--- config.mk ---
export PLATFORM = ihp-sg13g2
export DESIGN_NAME = regfile_write_arbiter
export DESIGN_NICKNAME = d
export VERILOG_FILES = /design/src/rtl/regfile_write_arbiter.sv
export SDC_FILE = /design/constraint.sdc
export NUM_CORES = 1
export LEC_CHECK = 0
export BUFFER_PORTS_ARGS = -buffer_cell sg13g2_buf_2
export CORE_MARGIN = 24
export CORE_UTILIZATION = 51
export CTS_BUF_LIST = sg13g2_buf_8 sg13g2_buf_16
export DETAILED_ROUTE_END_ITERATION = 12
export GPL_TIMING_DRIVEN = 0
export MAX_ROUTING_LAYER = Metal4
export PLACE_DENSITY = 0.85
export SETUP_SLACK_MARGIN = 0.5
export SKIP_LAST_GASP = 1
export SLEW_MARGIN = 25
export SYNTH_ARGS = -nofsm -noshare
export SYNTH_HDL_FRONTEND = slang
export SYNTH_SLANG_ARGS = --single-unit
export TNS_END_PERCENT = 5
--- constraint.sdc ---
create_clock -name clock -period 3.1 [get_ports clock]
set_input_delay 0.62 -clock clock [delete_from_list [all_inputs] [get_ports clock]]
set_output_delay 0.62 -clock clock [all_outputs]
set_load 0.05 [all_outputs]
--- src/rtl/regfile_write_arbiter.sv ---
// Round-robin arbiter that shares the single register-file write port.
// One request is accepted per clock and issued as a registered WR/DA/D.
module regfile_write_arbiter #(
  parameter int NREQ = 4,
  parameter int n    = 32,
  parameter int m    = 64,
  parameter int AW   = $clog2(n)
) (
  input  logic              clock,
  input  logic              reset,
  input  logic              hold,
  input  logic [NREQ-1:0]   req_valid,
  input  logic [NREQ*AW-1:0] req_addr,
  input  logic [NREQ*m-1:0] req_data,
  output logic [NREQ-1:0]   req_ready,
  output logic              WR,
  output logic [AW-1:0]     DA,
  output logic [m-1:0]      D,
  output logic [2:0]        last_grant
);

  logic [2:0]    ptr;
  logic [7:0]    valid8;
  logic [7:0]    ready8;
  logic [3:0]    idx;
  logic [2:0]    sel;
  logic          found;
  logic [AW-1:0] addr_sel;
  logic [m-1:0]  data_sel;

  assign valid8 = 8'(req_valid);

  // Search from ptr upward, wrapping modulo NREQ; first valid wins.
  always_comb begin
    found = 1'b0;
    sel   = ptr;
    idx   = 4'd0;
    if (reset && !hold) begin
      for (int k = 0; k < NREQ; k++) begin
        idx = 4'(ptr) + 4'(k);
        if (idx >= 4'(NREQ)) begin
          idx = idx - 4'(NREQ);
        end
        if (!found && valid8[idx[2:0]]) begin
          found = 1'b1;
          sel   = idx[2:0];
        end
      end
    end
  end

  always_comb begin
    ready8 = 8'd0;
    if (found) begin
      ready8 = 8'd1 << sel;
    end
  end

  assign req_ready = ready8[NREQ-1:0];

  always_comb begin
    addr_sel = '0;
    data_sel = '0;
    for (int i = 0; i < NREQ; i++) begin
      if (sel == 3'(i)) begin
        addr_sel = req_addr[i*AW +: AW];
        data_sel = req_data[i*m +: m];
      end
    end
  end

  always_ff @(posedge clock or negedge reset) begin
    if (!reset) begin
      ptr        <= 3'd0;
      WR         <= 1'b0;
      DA         <= '0;
      D          <= '0;
      last_grant <= 3'd0;
    end else if (found) begin
      WR         <= 1'b1;
      DA         <= addr_sel;
      D          <= data_sel;
      last_grant <= sel;
      ptr        <= (sel == 3'(NREQ-1)) ? 3'd0 : sel + 3'd1;
    end else begin
      WR <= 1'b0;
    end
  end

endmodule

==> results, run 1 <==
- The checks that failed: max-fanout violations.
- For this block, the routed nets add up to 37700 um of wire.
- After layout, the worst path uses 86.0% of the clock period.
- The setup slack after layout is 0.433 ns.
- The average instance in the mapped netlist occupies 20.4 um2.
- The ratio of routed vias to standard cells is 6.62.
- The library cell appearing most often on the critical path is sg13g2_buf_1.
- The number of DRC markers in iteration 0 is 683.
- The count of nets left with antenna violations once routing finished came out at 0.
- The sequential cells in the finished layout cover a total of 0.00372 mm2.
- The run finished, with violations left.
- STA classifies the critical path endpoint as a flip-flop.
- The number of inserted filler cells in the final layout is 686.
- The maximum number of pins on one net before global-route repair is 17.
- The max-slew violation total from the final report was 0.
- The max-capacitance violation count is 0.
- The sequential-to-total area share from yosys stat is 37.5%.
- The data required time at the worst endpoint is 3.27 ns.
- At the pin with the least slew margin, the transition time is 0.470 ns.
- The TritonCTS buffer count is 17.
- Of the post-synthesis cell area, the dominant cell type holds 37.5%.
- The final-report hold violation count is 0.
- In the routed design, unresolved DRC markers number 0.
- The die covers 0.0352 mm2.
- The clock reaches the later pin of the worst-skew pair after 0.29 ns.
- The tapcell count is 0.
- The static power due to leakage is 409 nW.
- The number of global-route vias before repair is 6443.
- After layout, the minimum clock period comes to 2.67 ns.
- In the detailed route, the total length drawn on Metal4 is 2150 um.
- Setup violations remaining at the end of the flow were counted as 0.
- The final routed wire length divided by cell count is 39.3 um.
- Compared with the post-synthesis result, the final layout area differs by 51.4%.
- Setup repair after global routing could not meet its margin everywhere.
- On the final layout, the worst clock skew is 0.00881 ns.
- The nature of the critical path startpoint is a primary input.
- The max-fanout violation count was 1.
- The clock slew seen by the registers of the worst setup and hold paths is 0.03 ns.
- The netlist uses 32 different library cells.
- Counting every net in the synthesized netlist gives 769.
- Summed over all failing endpoints, the final setup total negative slack is 0 ns.
- The pre-CTS setup slack is -0.677 ns.
- The wire length of the first global-routing pass is 53000 um.
- The initial antenna violation count is 0.
- The worst-case IR drop observed on VDD is 5.67 mV.
- The number of cells traversed by the worst register-to-register path is 31.
- The clock tree from TritonCTS is built.
- The H-tree was split into 4 levels.
- The tree is rooted in a sg13g2_buf_8.
- The count of input and output buffers is 356.
- The core region is 0.0189 mm2.
- The tightest slew margin relative to the limit is 81.3%.
- Yosys attributes the largest share of cell area to sg13g2_dfrbpq_1 37%, sg13g2_mux4_1 18%, sg13g2_mux2_1 9.5%.
- The reg-to-reg setup timing slack is 0.49 ns.
- The worst setup path is of the in -> reg kind.
- Global routing used 18.9% of the available tracks across all layers.
- The final layout contains 1240 nets.
- The wire length on Metal2 is 16900 um.
- The number of diodes added for antenna fixing is 0.
- The number of rows in the core area is 36.
- The classification of the worst-slack hold path is reg -> reg.
- The die is 188 um tall.
- The clock tree buffer depth is 2.
- The maximum cell stage delay along the critical path is 0.12 ns.
- The number of cells in the design after placement is 904.
- The gate count after technology mapping is 486.
- The overflow left after global routing is 0.
- Ranked by instance count, the synthesized netlist is headed by 76 x sg13g2_dfrbpq_1, 54 x sg13g2_o21ai_1, 52 x sg13g2_mux2_1.
- Yosys instantiated no cell more often than sg13g2_dfrbpq_1.
- The maximum fanout encountered on the critical timing path is 5.
- For this run, the number of Yosys warnings is 1.
- Timing would allow up to 0.375 GHz.
- The routability congestion estimate is 0.831.
- The multi-input combinational cells in the finished layout cover a total of 0.00526 mm2.
- The number of ports placed on the die boundary is 360.
- Summed over all nets, the half-perimeter wirelength after detailed placement is 31800 um.
- The effective utilization at floorplan is 52.5%.
- The final route contains 6347 vias.
- Of all cell types, the one taking the most synthesized area is sg13g2_dfrbpq_1.
- In the synthesized netlist the dominant register cell turns out to be sg13g2_dfrbpq_1.
- The width of the die is 188 um.
- Power spread over the standard cell area amounts to 478 mW/mm2.
- In this run, post-CTS hold repair placed 0 buffers.
- The total iterations of the first detailed-routing run is 5.
- The final cell count without fillers is 959.
- Data arrives at the worst endpoint at 2.84 ns.
- The wire length on Metal3 is 18600 um.
- Summing every instance area after synthesis gives 0.00994 mm2.
- Along the worst hold path, the cell count comes to 1.
- Counting flops and latches in the post-synthesis netlist gives 76.
- The clock drives 76 sinks.
- The fraction of final layout cells with drive strength greater than 1 is 45.6%.
- Among all stages on the critical path, the largest delay is contributed by sg13g2_and2_1.
state kept, by name, indices dropped and copies added (netlist names):
name,flops
DA,5
ptr,3
last_grant,3
WR,1
D,64
placed cells by master (no fill, tap or decap), types with 4 or more instances in the layout:
master,Yosys,final
sg13g2_a21o_1,4,4
sg13g2_a21oi_1,26,26
sg13g2_a221oi_1,22,22
sg13g2_and2_1,28,28
sg13g2_buf_1,22,104
sg13g2_buf_16,7,29
sg13g2_buf_2,11,362
sg13g2_buf_4,9,15
sg13g2_buf_8,10,18
sg13g2_dfrbpq_1,76,76
sg13g2_inv_1,6,10
sg13g2_mux2_1,52,52
sg13g2_mux4_1,48,48
sg13g2_nand2_1,6,5
sg13g2_nand2b_1,5,5
sg13g2_nand3_1,46,46
sg13g2_nand4_1,4,4
sg13g2_nor2_1,8,5
sg13g2_o21ai_1,54,54
sg13g2_or3_1,23,23
logic make-up after synthesis:
logic type	after synthesis	synth area share (%)
and+or+nand+nor	134	13.2
AOI/OAI and AO/OA	109	11.4
muxes	100	27.9
DFF	76	37.5
buffers and inverters	66	9.90
xor gates and xnor gates	1	0.146
through the flow:
step	util, %	cell area (um2)	total power, W	hold WS [ns]
CTS	78.8	14900	0.00713	0.279
floorplan	-	9940	0.00478	0.291
global route	79.4	15000	0.00743	0.282
global placement	69.5	13200	0.00560	0.267
detailed placement	71.9	13600	0.00582	0.270
finish	79.4	15000	0.00719	0.279
area by class of cell:
class,count,share of cell area (%)
Buffer,59,6.62
Clock buffer,17,4.98
Clock inverter,4,0.145
Inverter,7,0.265
Multi-Input combinational cell,344,35.0
Sequential cell,76,24.8
Timing Repair Buffer,452,28.3
timing repair:
action,4_1_cts,5_1_grt
pin swaps,9,5
gates cloned,0,0
hold endpoints to repair,0,0
resized for setup,51,6
setup buffers,27,7
endpoints found under the setup margin,22,5
path summary, 6_finish.rpt:
path                                           start                        end
hold reg to reg            last_grant[2]$_DFFE_PN0P_  last_grant[2]$_DFFE_PN0P_
setup reg to reg                  ptr[0]$_DFFE_PN0P_  last_grant[0]$_DFFE_PN0P_
setup / recovery                               reset  last_grant[0]$_DFFE_PN0P_
min in group asynchronous                      reset           D[1]$_DFFE_PN0P_
hold / removal             last_grant[2]$_DFFE_PN0P_  last_grant[2]$_DFFE_PN0P_
max in group asynchronous                      reset          D[47]$_DFFE_PN0P_
where the power goes:
part	internal, W	total, W	switching, W
clock	0.000775	0.00111	0.000334
sequential	0.00196	0.00213	0.000165
combinational	0.00196	0.00396	0.00200
layer usage:
metal	share of wire [%]	up-vias	track usage, %
Metal1	-	2913	-
Metal3	49	344	23.6
Metal2	45	3090	31.5
Metal5	0	-	-
Metal4	5.7	0	0.273
critical path: cells and delay by family:
family,cells,cell delay [ns]
buffers and inverters,26,1.76
and+or+nand+nor,4,0.35
AOI/OAI and AO/OA,2,0.11
Note: power is estimated with default switching activity, not from simulation.
==> run 2: changes to the inputs <==
Settings changed: ABC_AREA from default to 1, CORE_UTILIZATION 51 to 52, CTS_BUF_LIST sg13g2_buf_8 sg13g2_buf_16 to default, GPL_TIMING_DRIVEN 0 to 1.
==> run 2 against run 1 <==
The flow still finishes with violations (max-fanout violations). Clock power barely moved. Combinational power fell by 6.6%. Critical path type is now in -> out. First-iteration DRC count fell by 42%. Largest power group unchanged. Sequential power barely moved. Final cell count rose by 29%. Largest cell class unchanged. Total power fell by 3.7%. Count of clock-buffer cells in the layout did not move.
==> results, run 2 <==
- The fraction of power spent switching nets is 41.0% (+6.3 points).
- The max-fanout violation count was 1 (unchanged).
- The launching element of the worst setup path is req_valid[3].
- The maximum number of pins on one net before global-route repair is 17 (unchanged).
- The post-route antenna net violation count came to 0 (unchanged).
- The half-perimeter wire length after detailed placement is 29300 um (-7.7%).
- The clock tree buffer depth was 2 (unchanged).
- The proportion of power drawn by flip-flops and latches is 30.5% (+0.9 points).
- The fraction of synthesized cell area taken by the top area cell type was 34.6% (-2.9 points).
- The clock slew seen by the registers of the worst setup and hold paths came to 0.03 ns (about the same).
- The wire length of the first global-routing pass was 49900 um (-5.9%).
- The final setup violation count is 0 (unchanged).
- The overall global routing resource usage is 17.1% (-1.8 points).
- The number of diodes added for antenna fixing is 0 (unchanged).
- The flow ran to the end, but the final reports show violations.
- The flip-flop count of the largest register, all copies and words added was 64 (unchanged).
- For this run, the leading register cell type out of synthesis is sg13g2_dfrbpq_1.
- The number of rows in the core area is 37 (+2.8%).
- The final reports fail on max-fanout violations.
- The clock net sink count is 76 (unchanged).
- The vertical extent of the die is 192 um (+2.3%).
- The overflow left after global routing is 0 (unchanged).
- The maximum fanout encountered on the critical timing path is 3 (-2).
- The source of the worst hold timing path is last_grant[2]$_DFFE_PN0P_.
- The mapped cell area is 0.0108 mm2 (+8.4%).
- The static power due to leakage is 448 nW (+9.4%).
- The area overhead of the layout relative to synthesis is 37.4%.
- The number of ports placed on the die boundary was 360 (unchanged).
- The sequential-to-total area share from yosys stat was 34.6% (-2.9 points).
- The transition time at the pin with the least slew margin is 0.266 ns (-0.203 ns).
- The initial antenna violation count is 0 (unchanged).
- The tightest slew margin relative to the limit came to 89.4% (+8.1 points).
- The yosys synthesis warning count is 1 (unchanged).
- The number of DRC markers in iteration 0 is 397 (-42%).
- Ranked by total cell area, the synthesized netlist is headed by sg13g2_dfrbpq_1 35%, sg13g2_nand3_1 15%, sg13g2_nor2b_1 9.2%.
- The peak ir drop on the vdd network is 5.21 mV (-8.2%).
- The setup skew after layout came to 0.00662 ns (-0.00219 ns).
- Setup repair after global routing left no endpoint under its margin.
- The final-report hold violation count is 0 (unchanged).
- The final routed wire length divided by cell count came to 28.3 um (-28%).
- The maximum operating frequency is 0.400 GHz (+6.8%).
- The post-synthesis net count is 1100 (+43%).
- The data arrival time at the worst-slack endpoint is 1.88 ns (-0.96 ns).
- The min-delay analysis places its worst path in the category reg -> reg.
- The final critical-path required period came to 2.50 ns (-0.169 ns).
- The element type at the critical path end is an output port.
- The most common library cell in the layout ignoring fill and taps is sg13g2_buf_2.
- The number of distinct standard cells referenced by the synthesized netlist is 22 (-31%).
- The combinational share of power is 53.5% (-1.5 points).
- The clock latency at the later pin of the worst-skew pair is 0.29 ns (about the same).
- The final period utilization is 80.6% (-5.5 points).
- The number of global-route vias before repair came to 6938 (+7.7%).
- The cell at the root of the clock tree is sg13g2_buf_8.
- The ratio of total power to cell area is 468 mW/mm2 (-2.1%).
- The detailed-route wire length is 35100 um (-7.1%).
- The internal power contribution was 0.00408 W (-13%).
- The data required time at the worst endpoint is 2.48 ns (-0.79 ns).
- The clock share of power came to 16.0% (+0.6 points).
- The largest registers in the layout are D x64, DA x5.
- The effective utilization at floorplan is 53.7% (+1.2 points).
- The top cell types in the final layout, fill and taps aside, are 363 x sg13g2_buf_2, 180 x sg13g2_nand3_1, 131 x sg13g2_nand2_1.
- The gate count after technology mapping was 817 (+68%).
- The total number of nets in the final design came to 1520 (+23%).
- The count of hold-fix buffers inserted at cts is 0 (unchanged).
- The overall via count from detail_route is 6708 (+5.7%).
- The worst setup path is of the in -> out kind.
- The max-capacitance violation count is 0 (unchanged).
- The width of the die is 192 um (+2.3%).
- The max-slew violation total from the final report came to 0 (unchanged).
- The biggest area contributor in the post-synthesis netlist is sg13g2_dfrbpq_1.
- The total iterations of the first detailed-routing run was 4 (-1).
- The core outline area is 0.0201 mm2 (+6.0%).
- The clock tree from TritonCTS is built.
- The number of DRC violations after detailed routing came to 0 (unchanged).
- The nature of the critical path startpoint is a primary input.
- The net switching power is 0.00284 W (+14%).
- The total die area is 0.0368 mm2 (+4.7%).
- By count the netlist is led by 180 x sg13g2_nand3_1, 133 x sg13g2_nand2_1, 109 x sg13g2_nor2b_1.
- The fraction of final layout cells with drive strength greater than 1 was 40.6% (-5.0 points).
- The count of input and output buffers is 359 (+0.84%).
- The level count of the clock H-tree was 4 (unchanged).
- The ratio of routed vias to standard cells is 5.41 (-18%).
- The tapcell count came to 0 (unchanged).
- The cell with the most instances after synthesis is sg13g2_nand3_1.
- The post-route worst hold slack came to 0.289 ns (+0.0102 ns).
- The setup TNS is 0 ns (unchanged).
- The average instance area after synthesis was 13.2 um2 (-36%).
- In this run the critical register-to-register path is launched from ptr[0]$_DFFE_PN0P_.
- The routability congestion estimate is 0.781 (-6.0%).
- The register containing the most flip-flops in the final layout is D.
- The number of synthesized register bits is 76 (unchanged).
- The TritonCTS buffer count is 17 (unchanged).
- The number of inserted filler cells in the final layout came to 962 (+40%).
## run 2: path summary, 6_finish.rpt
kind	end	slack, ns	depth (start not counted)
worst min register to register	last_grant[2]$_DFFE_PN0P_	0.29	1
worst max register to register	D[3]$_DFFE_PN0P_	0.71	19
worst max-delay path	req_ready[0]	0.60	16
max in group asynchronous	D[9]$_DFFE_PN0P_	1.14	7
worst min-delay path	last_grant[2]$_DFFE_PN0P_	0.29	1
min in group asynchronous	D[22]$_DFFE_PN0P_	0.83	2
## run 2: critical path: stages
cell and delay [ns]:
sg13g2_buf_2 0.06, sg13g2_inv_1 0.04, sg13g2_nand2_1 0.05, sg13g2_nand2_1 0.05
sg13g2_nor2_1 0.05, sg13g2_inv_1 0.05, sg13g2_nand2_2 0.08, sg13g2_nor2b_2 0.07
sg13g2_nand3_1 0.08, sg13g2_buf_4 0.10, sg13g2_nand2_2 0.05, sg13g2_nand3_1 0.13
sg13g2_nand2_2 0.08, sg13g2_nand2_1 0.14, sg13g2_a21oi_2 0.12, sg13g2_buf_8 0.11
## run 2: cell type report
cell class                      instances  area [um2]  area share, %
Clock buffer                           17         749           5.06
Clock inverter                          4        21.8          0.147
Inverter                               14        92.5          0.625
Multi-Input combinational cell        666        6110           41.2
Sequential cell                        76        3730           25.2
Timing Repair Buffer                  462        4110           27.7
## run 2: cells by family after synthesis
| family | share of synthesized area, % |
|---|---|
| buffers and inverters | 8.96 |
| AO/OA/AOI/OAI | 3.54 |
| XOR/XNOR | 0.135 |
| flip-flops | 34.6 |
| AND/OR/NAND/NOR | 52.8 |
## run 2: stage by stage
step | utilization, % | instances | total power (W) | area, um2 | setup WS [ns]
detailed placement | 69.1 | 1209 | 0.00572 | 13900 | 0.368
finish | 73.8 | 1239 | 0.00692 | 14800 | 0.603
CTS | 73.2 | 1235 | 0.00688 | 14700 | 0.525
global route | 73.8 | 1239 | 0.00731 | 14800 | 0.481
global placement | 69.1 | 1209 | 0.00566 | 13900 | 0.430
floorplan | - | 817 | 0.00494 | 10800 | 0.525
## run 2: repair_timing
item	4_1_cts	5_1_grt
pin swaps	2	3
setup endpoints to repair	19	41
resized for setup	2	15
gates cloned	0	0
setup buffers	5	4
## run 2: routing by layer
metal	wire [um]	GRT usage (%)	vias up
Metal5	0	-	-
Metal4	1360	0.427	0
Metal3	16000	20.2	204
Metal2	17700	29.8	2979
Metal1	-	-	3525
## run 2: power groups by stage
stage | logic [W] | clock network [W] | registers (W)
after floorplan | 0.00212 | 0 | 0.00281
after global placement | 0.00356 | 0 | 0.00210
after detailed placement | 0.00361 | 0 | 0.00211
after CTS | 0.00365 | 0.00112 | 0.00211
after global routing | 0.00399 | 0.00117 | 0.00215
final | 0.00370 | 0.00111 | 0.00211
==> run 3: changes to the inputs <==
Settings changed: ABC_AREA 1 to 0, CORE_UTILIZATION 52 to 42, PLACE_DENSITY 0.85 to 0.74.
Clock period 3.1 ns to 2.1 ns, I/O delays scaled along.
==> run 3 against run 2 <==
Final cell count shrank 24%. Hold slack lost 0.019 ns. The run still ends with max-fanout violations unresolved. Die area grew 11%. Non-clock buffer count grew 28. Total power grew 44%. Combinational power grew 40%. Register-to-register slack lost 0.55 ns. Setup slack lost 0.48 ns.
==> results, run 3 (synthesis gave the netlist of run 1 again) <==
- The library cells used most frequently in the layout, excluding fill and tap cells, are 372 x sg13g2_buf_2, 99 x sg13g2_buf_1, 74 x sg13g2_dfrbpq_1.
- The launching element of the worst setup path is ptr[0]$_DFFE_PN0P_.
- The clock tree buffer depth is 2 (unchanged).
- The largest registers in the layout are D x64, DA x5.
- The critical path goes through buf_2, mux2_1, o21ai_1, and3_1, a21o_1, inv_4, buf_8, nand2_2, buf_1, nor2_2, buf_4.
- By startpoint and endpoint, the worst setup path is classified as reg -> out.
- The TritonCTS buffer count came to 17 (unchanged).
- Following the worst setup path forward leads to its endpoint at req_ready[3].
- The net switching power is 0.00344 W (+21%).
- The flip-flop count of the largest register, all copies and words added was 64 (unchanged).
- The core outline area is 0.0232 mm2 (+16%).
- The clock latency at the later pin of the worst-skew pair is 0.30 ns (about the same).
- The number of ports placed on the die boundary came to 360 (unchanged).
- The number of DRC markers in iteration 0 came to 303 (-24%).
- The max-slew violation total from the final report came to 0 (unchanged).
- The setup slack after layout came to 0.124 ns (-0.479 ns).
- The clock net sink count is 76 (unchanged).
- The number of logic stages on the critical path including buffering was 11 (-5).
- The final-report hold violation count is 0 (unchanged).
- The fraction of power spent switching nets is 34.6% (-6.4 points).
- The final setup violation count is 0 (unchanged).
- The number of DRC violations after detailed routing is 0 (unchanged).
- The clock period could shrink to 1.98 ns.
- The number of cells traversed by the worst register-to-register path is 21 (+2).
- The overall global routing resource usage is 14.7% (-2.4 points).
- The data arrival time at the worst-slack endpoint is 1.56 ns (-0.32 ns).
- The Metal4 usage is 0.329% (-0.098 points).
- The clock slew seen by the registers of the worst setup and hold paths is 0.03 ns (about the same).
- The Metal2 demand-to-capacity share in global routing was 21.6% (-8.2 points).
- The detailed-route wire length is 33700 um (-3.8%).
- The terminus of the critical flop-to-flop path is last_grant[0]$_DFFE_PN0P_.
- The vertical extent of the die is 202 um (+5.1%).
- The worst hold path begins at last_grant[2]$_DFFE_PN0P_.
- The run finished, with violations left.
- The max-capacitance violation count is 0 (unchanged).
- The clock tree from TritonCTS is built.
- The total number of nets in the final design came to 1219 (-20%).
- The fraction of final layout cells with drive strength greater than 1 is 45.6% (+5.0 points).
- The total die area is 0.0407 mm2 (+11%).
- The overall via count from detail_route is 5572 (-17%).
- The combinational share of power is 52.0% (-1.5 points).
- The number of diodes added for antenna fixing was 0 (unchanged).
- The maximum cell stage delay along the critical path is 0.21 ns (+0.07 ns).
- The proportion of power drawn by flip-flops and latches is 31.5% (+1.0 points).
- The number of inserted filler cells in the final layout is 1175 (+22%).
- The cell area after layout is 0.0143 mm2 (-3.2%).
- The peak ir drop on the vdd network came to 9.19 mV (+77%).
- The pre-CTS setup slack is 0.0267 ns (-0.341 ns).
- The ratio of routed vias to standard cells is 5.94 (+9.7%).
- The number of rows in the core area was 40 (+8.1%).
- The worst path buffer plus inverter count is 5 (unchanged).
- The count of input and output buffers is 359 (unchanged).
- The nature of the critical path startpoint is a flip-flop.
- The internal power contribution is 0.00651 W (+59%).
- The maximum fanout encountered on the critical timing path is 5 (+2).
- The cell at the root of the clock tree is sg13g2_buf_8.
- The Metal3 usage in global routing is 20.5% (+0.37 points).
- The width of the die is 202 um (+5.1%).
- The element type at the critical path end is an output port.
- The wire length of the first global-routing pass was 48200 um (-3.4%).
- The initial antenna violation count is 0 (unchanged).
- Counting flops per register, the top entry is D.
- The power after layout is 0.00995 W (+44%).
- The routability congestion estimate is 0.851 (+8.9%).
- The max-fanout violation count is 1 (unchanged).
- Compared with the post-synthesis result, the final layout area differs by 44.1%.
- The setup TNS came to 0 ns (unchanged).
- The tightest slew margin relative to the limit is 90.3% (+0.97 points).
- The static power due to leakage came to 681 nW (+52%).
- The busiest layer in global routing is Metal2.
- The setup skew after layout is 0.0111 ns (+0.00448 ns).
- In this run the critical register-to-register path is launched from ptr[0]$_DFFE_PN0P_.
- The tapcell count is 0 (unchanged).
- The number of global-route vias before repair was 6182 (-11%).
- The final core utilization is 61.7% (-12 points).
- The data required time at the worst endpoint is 1.68 ns (-0.80 ns).
- The family with the most delay on the worst path is buffers and inverters.
- The reg-to-reg setup timing slack is 0.16 ns (-0.55 ns).
- The checks that failed: max-fanout violations.
- The post-route antenna net violation count is 0 (unchanged).
- Setup repair after global routing could not meet its margin everywhere.
- The overflow left after global routing is 0 (unchanged).
- The total iterations of the first detailed-routing run is 5 (+1).
- The clock share of power came to 16.4% (+0.4 points).
- The transition time at the pin with the least slew margin is 0.242 ns (-0.0242 ns).
- The total placed instance area was 0.0132 mm2 (-5.1%).
- Based on the critical path, the design can be clocked at up to 0.506 GHz.
- The level count of the clock H-tree is 4 (unchanged).
- The half-perimeter wire length after detailed placement came to 29000 um (-0.90%).
- The effective utilization at floorplan came to 42.8% (-11 points).
- The final period utilization is 94.1%.
- The path class of the tightest hold or removal check is reg -> reg.
- The critical path's slowest cell is sg13g2_dfrbpq_2.
- The library cell used most frequently in the layout, excluding fill and tap cells, is sg13g2_buf_2.
- The final routed wire length divided by cell count was 36.0 um (+27%).
- The ratio of total power to cell area is 694 mW/mm2 (+48%).
- The maximum number of pins on one net before global-route repair is 17 (unchanged).
run 3: worst register-to-register path: stages, from the launching register on:
cell,delay [ns]
sg13g2_dfrbpq_2,0.21
sg13g2_buf_2,0.09
sg13g2_mux2_1,0.15
sg13g2_o21ai_1,0.13
sg13g2_and3_1,0.16
sg13g2_a21o_1,0.14
sg13g2_inv_4,0.04
sg13g2_buf_8,0.07
sg13g2_nand2_2,0.03
sg13g2_buf_1,0.07
sg13g2_buf_1,0.06
sg13g2_buf_1,0.06
sg13g2_buf_1,0.06
sg13g2_buf_1,0.06
sg13g2_buf_1,0.07
sg13g2_buf_1,0.07
sg13g2_buf_1,0.07
sg13g2_buf_1,0.06
sg13g2_buf_1,0.06
sg13g2_buf_1,0.07
sg13g2_buf_1,0.07
sg13g2_o21ai_1,0.04
run 3: layout make-up:
| cell class | count | area (um2) | share of cell area, % |
|---|---|---|---|
| multi-input combinational | 344 | 5280 | 36.8 |
| timing repair buffer | 490 | 4510 | 31.5 |
| sequential | 76 | 3730 | 26.0 |
| clock buffer | 17 | 749 | 5.23 |
| inverter | 7 | 43.5 | 0.304 |
| clock inverter | 4 | 21.8 | 0.152 |
run 3: worst min path at each step:
stage / endpoint / slack (ns) / cells past startpoint
after floorplan: ptr[2]$_DFFE_PN0P_ / 0.30 / 1
after global placement: last_grant[2]$_DFFE_PN0P_ / 0.27 / 1
after detailed placement: last_grant[2]$_DFFE_PN0P_ / 0.27 / 1
after CTS: last_grant[2]$_DFFE_PN0P_ / 0.28 / 1
after global routing: last_grant[2]$_DFFE_PN0P_ / 0.29 / 1
final: last_grant[2]$_DFFE_PN0P_ / 0.27 / 1
run 3: metrics by stage:
step / hold slack, ns / cells
3_3_place_gp: 0.265 / 885
4_1_cts: 0.276 / 935
5_1_grt: 0.286 / 938
3_5_place_dp: 0.265 / 885
2_1_floorplan: 0.301 / 486
6_report: 0.271 / 938
run 3: power groups by stage:
stage               registers, W  logic (W)  clock network, W
floorplan                0.00416    0.00296                 0
global placement         0.00316    0.00494                 0
detailed placement       0.00316    0.00499                 0
CTS                      0.00315    0.00516           0.00166
global route             0.00320    0.00544           0.00172
finish                   0.00314    0.00517           0.00164
run 3: timing repair:
action                                  CTS  global route
hold buffers                              0             0
setup buffers                            29             3
resized for setup                        21             3
endpoints found under the hold margin     0             0
endpoints found under the setup margin   77            79
pin swaps                                11             3
run 3: metal layers:
layer	vias to the layer above	wire length [um]
Metal5	-	0
Metal2	2560	14500
Metal4	0	852
Metal1	2874	-
Metal3	138	18400
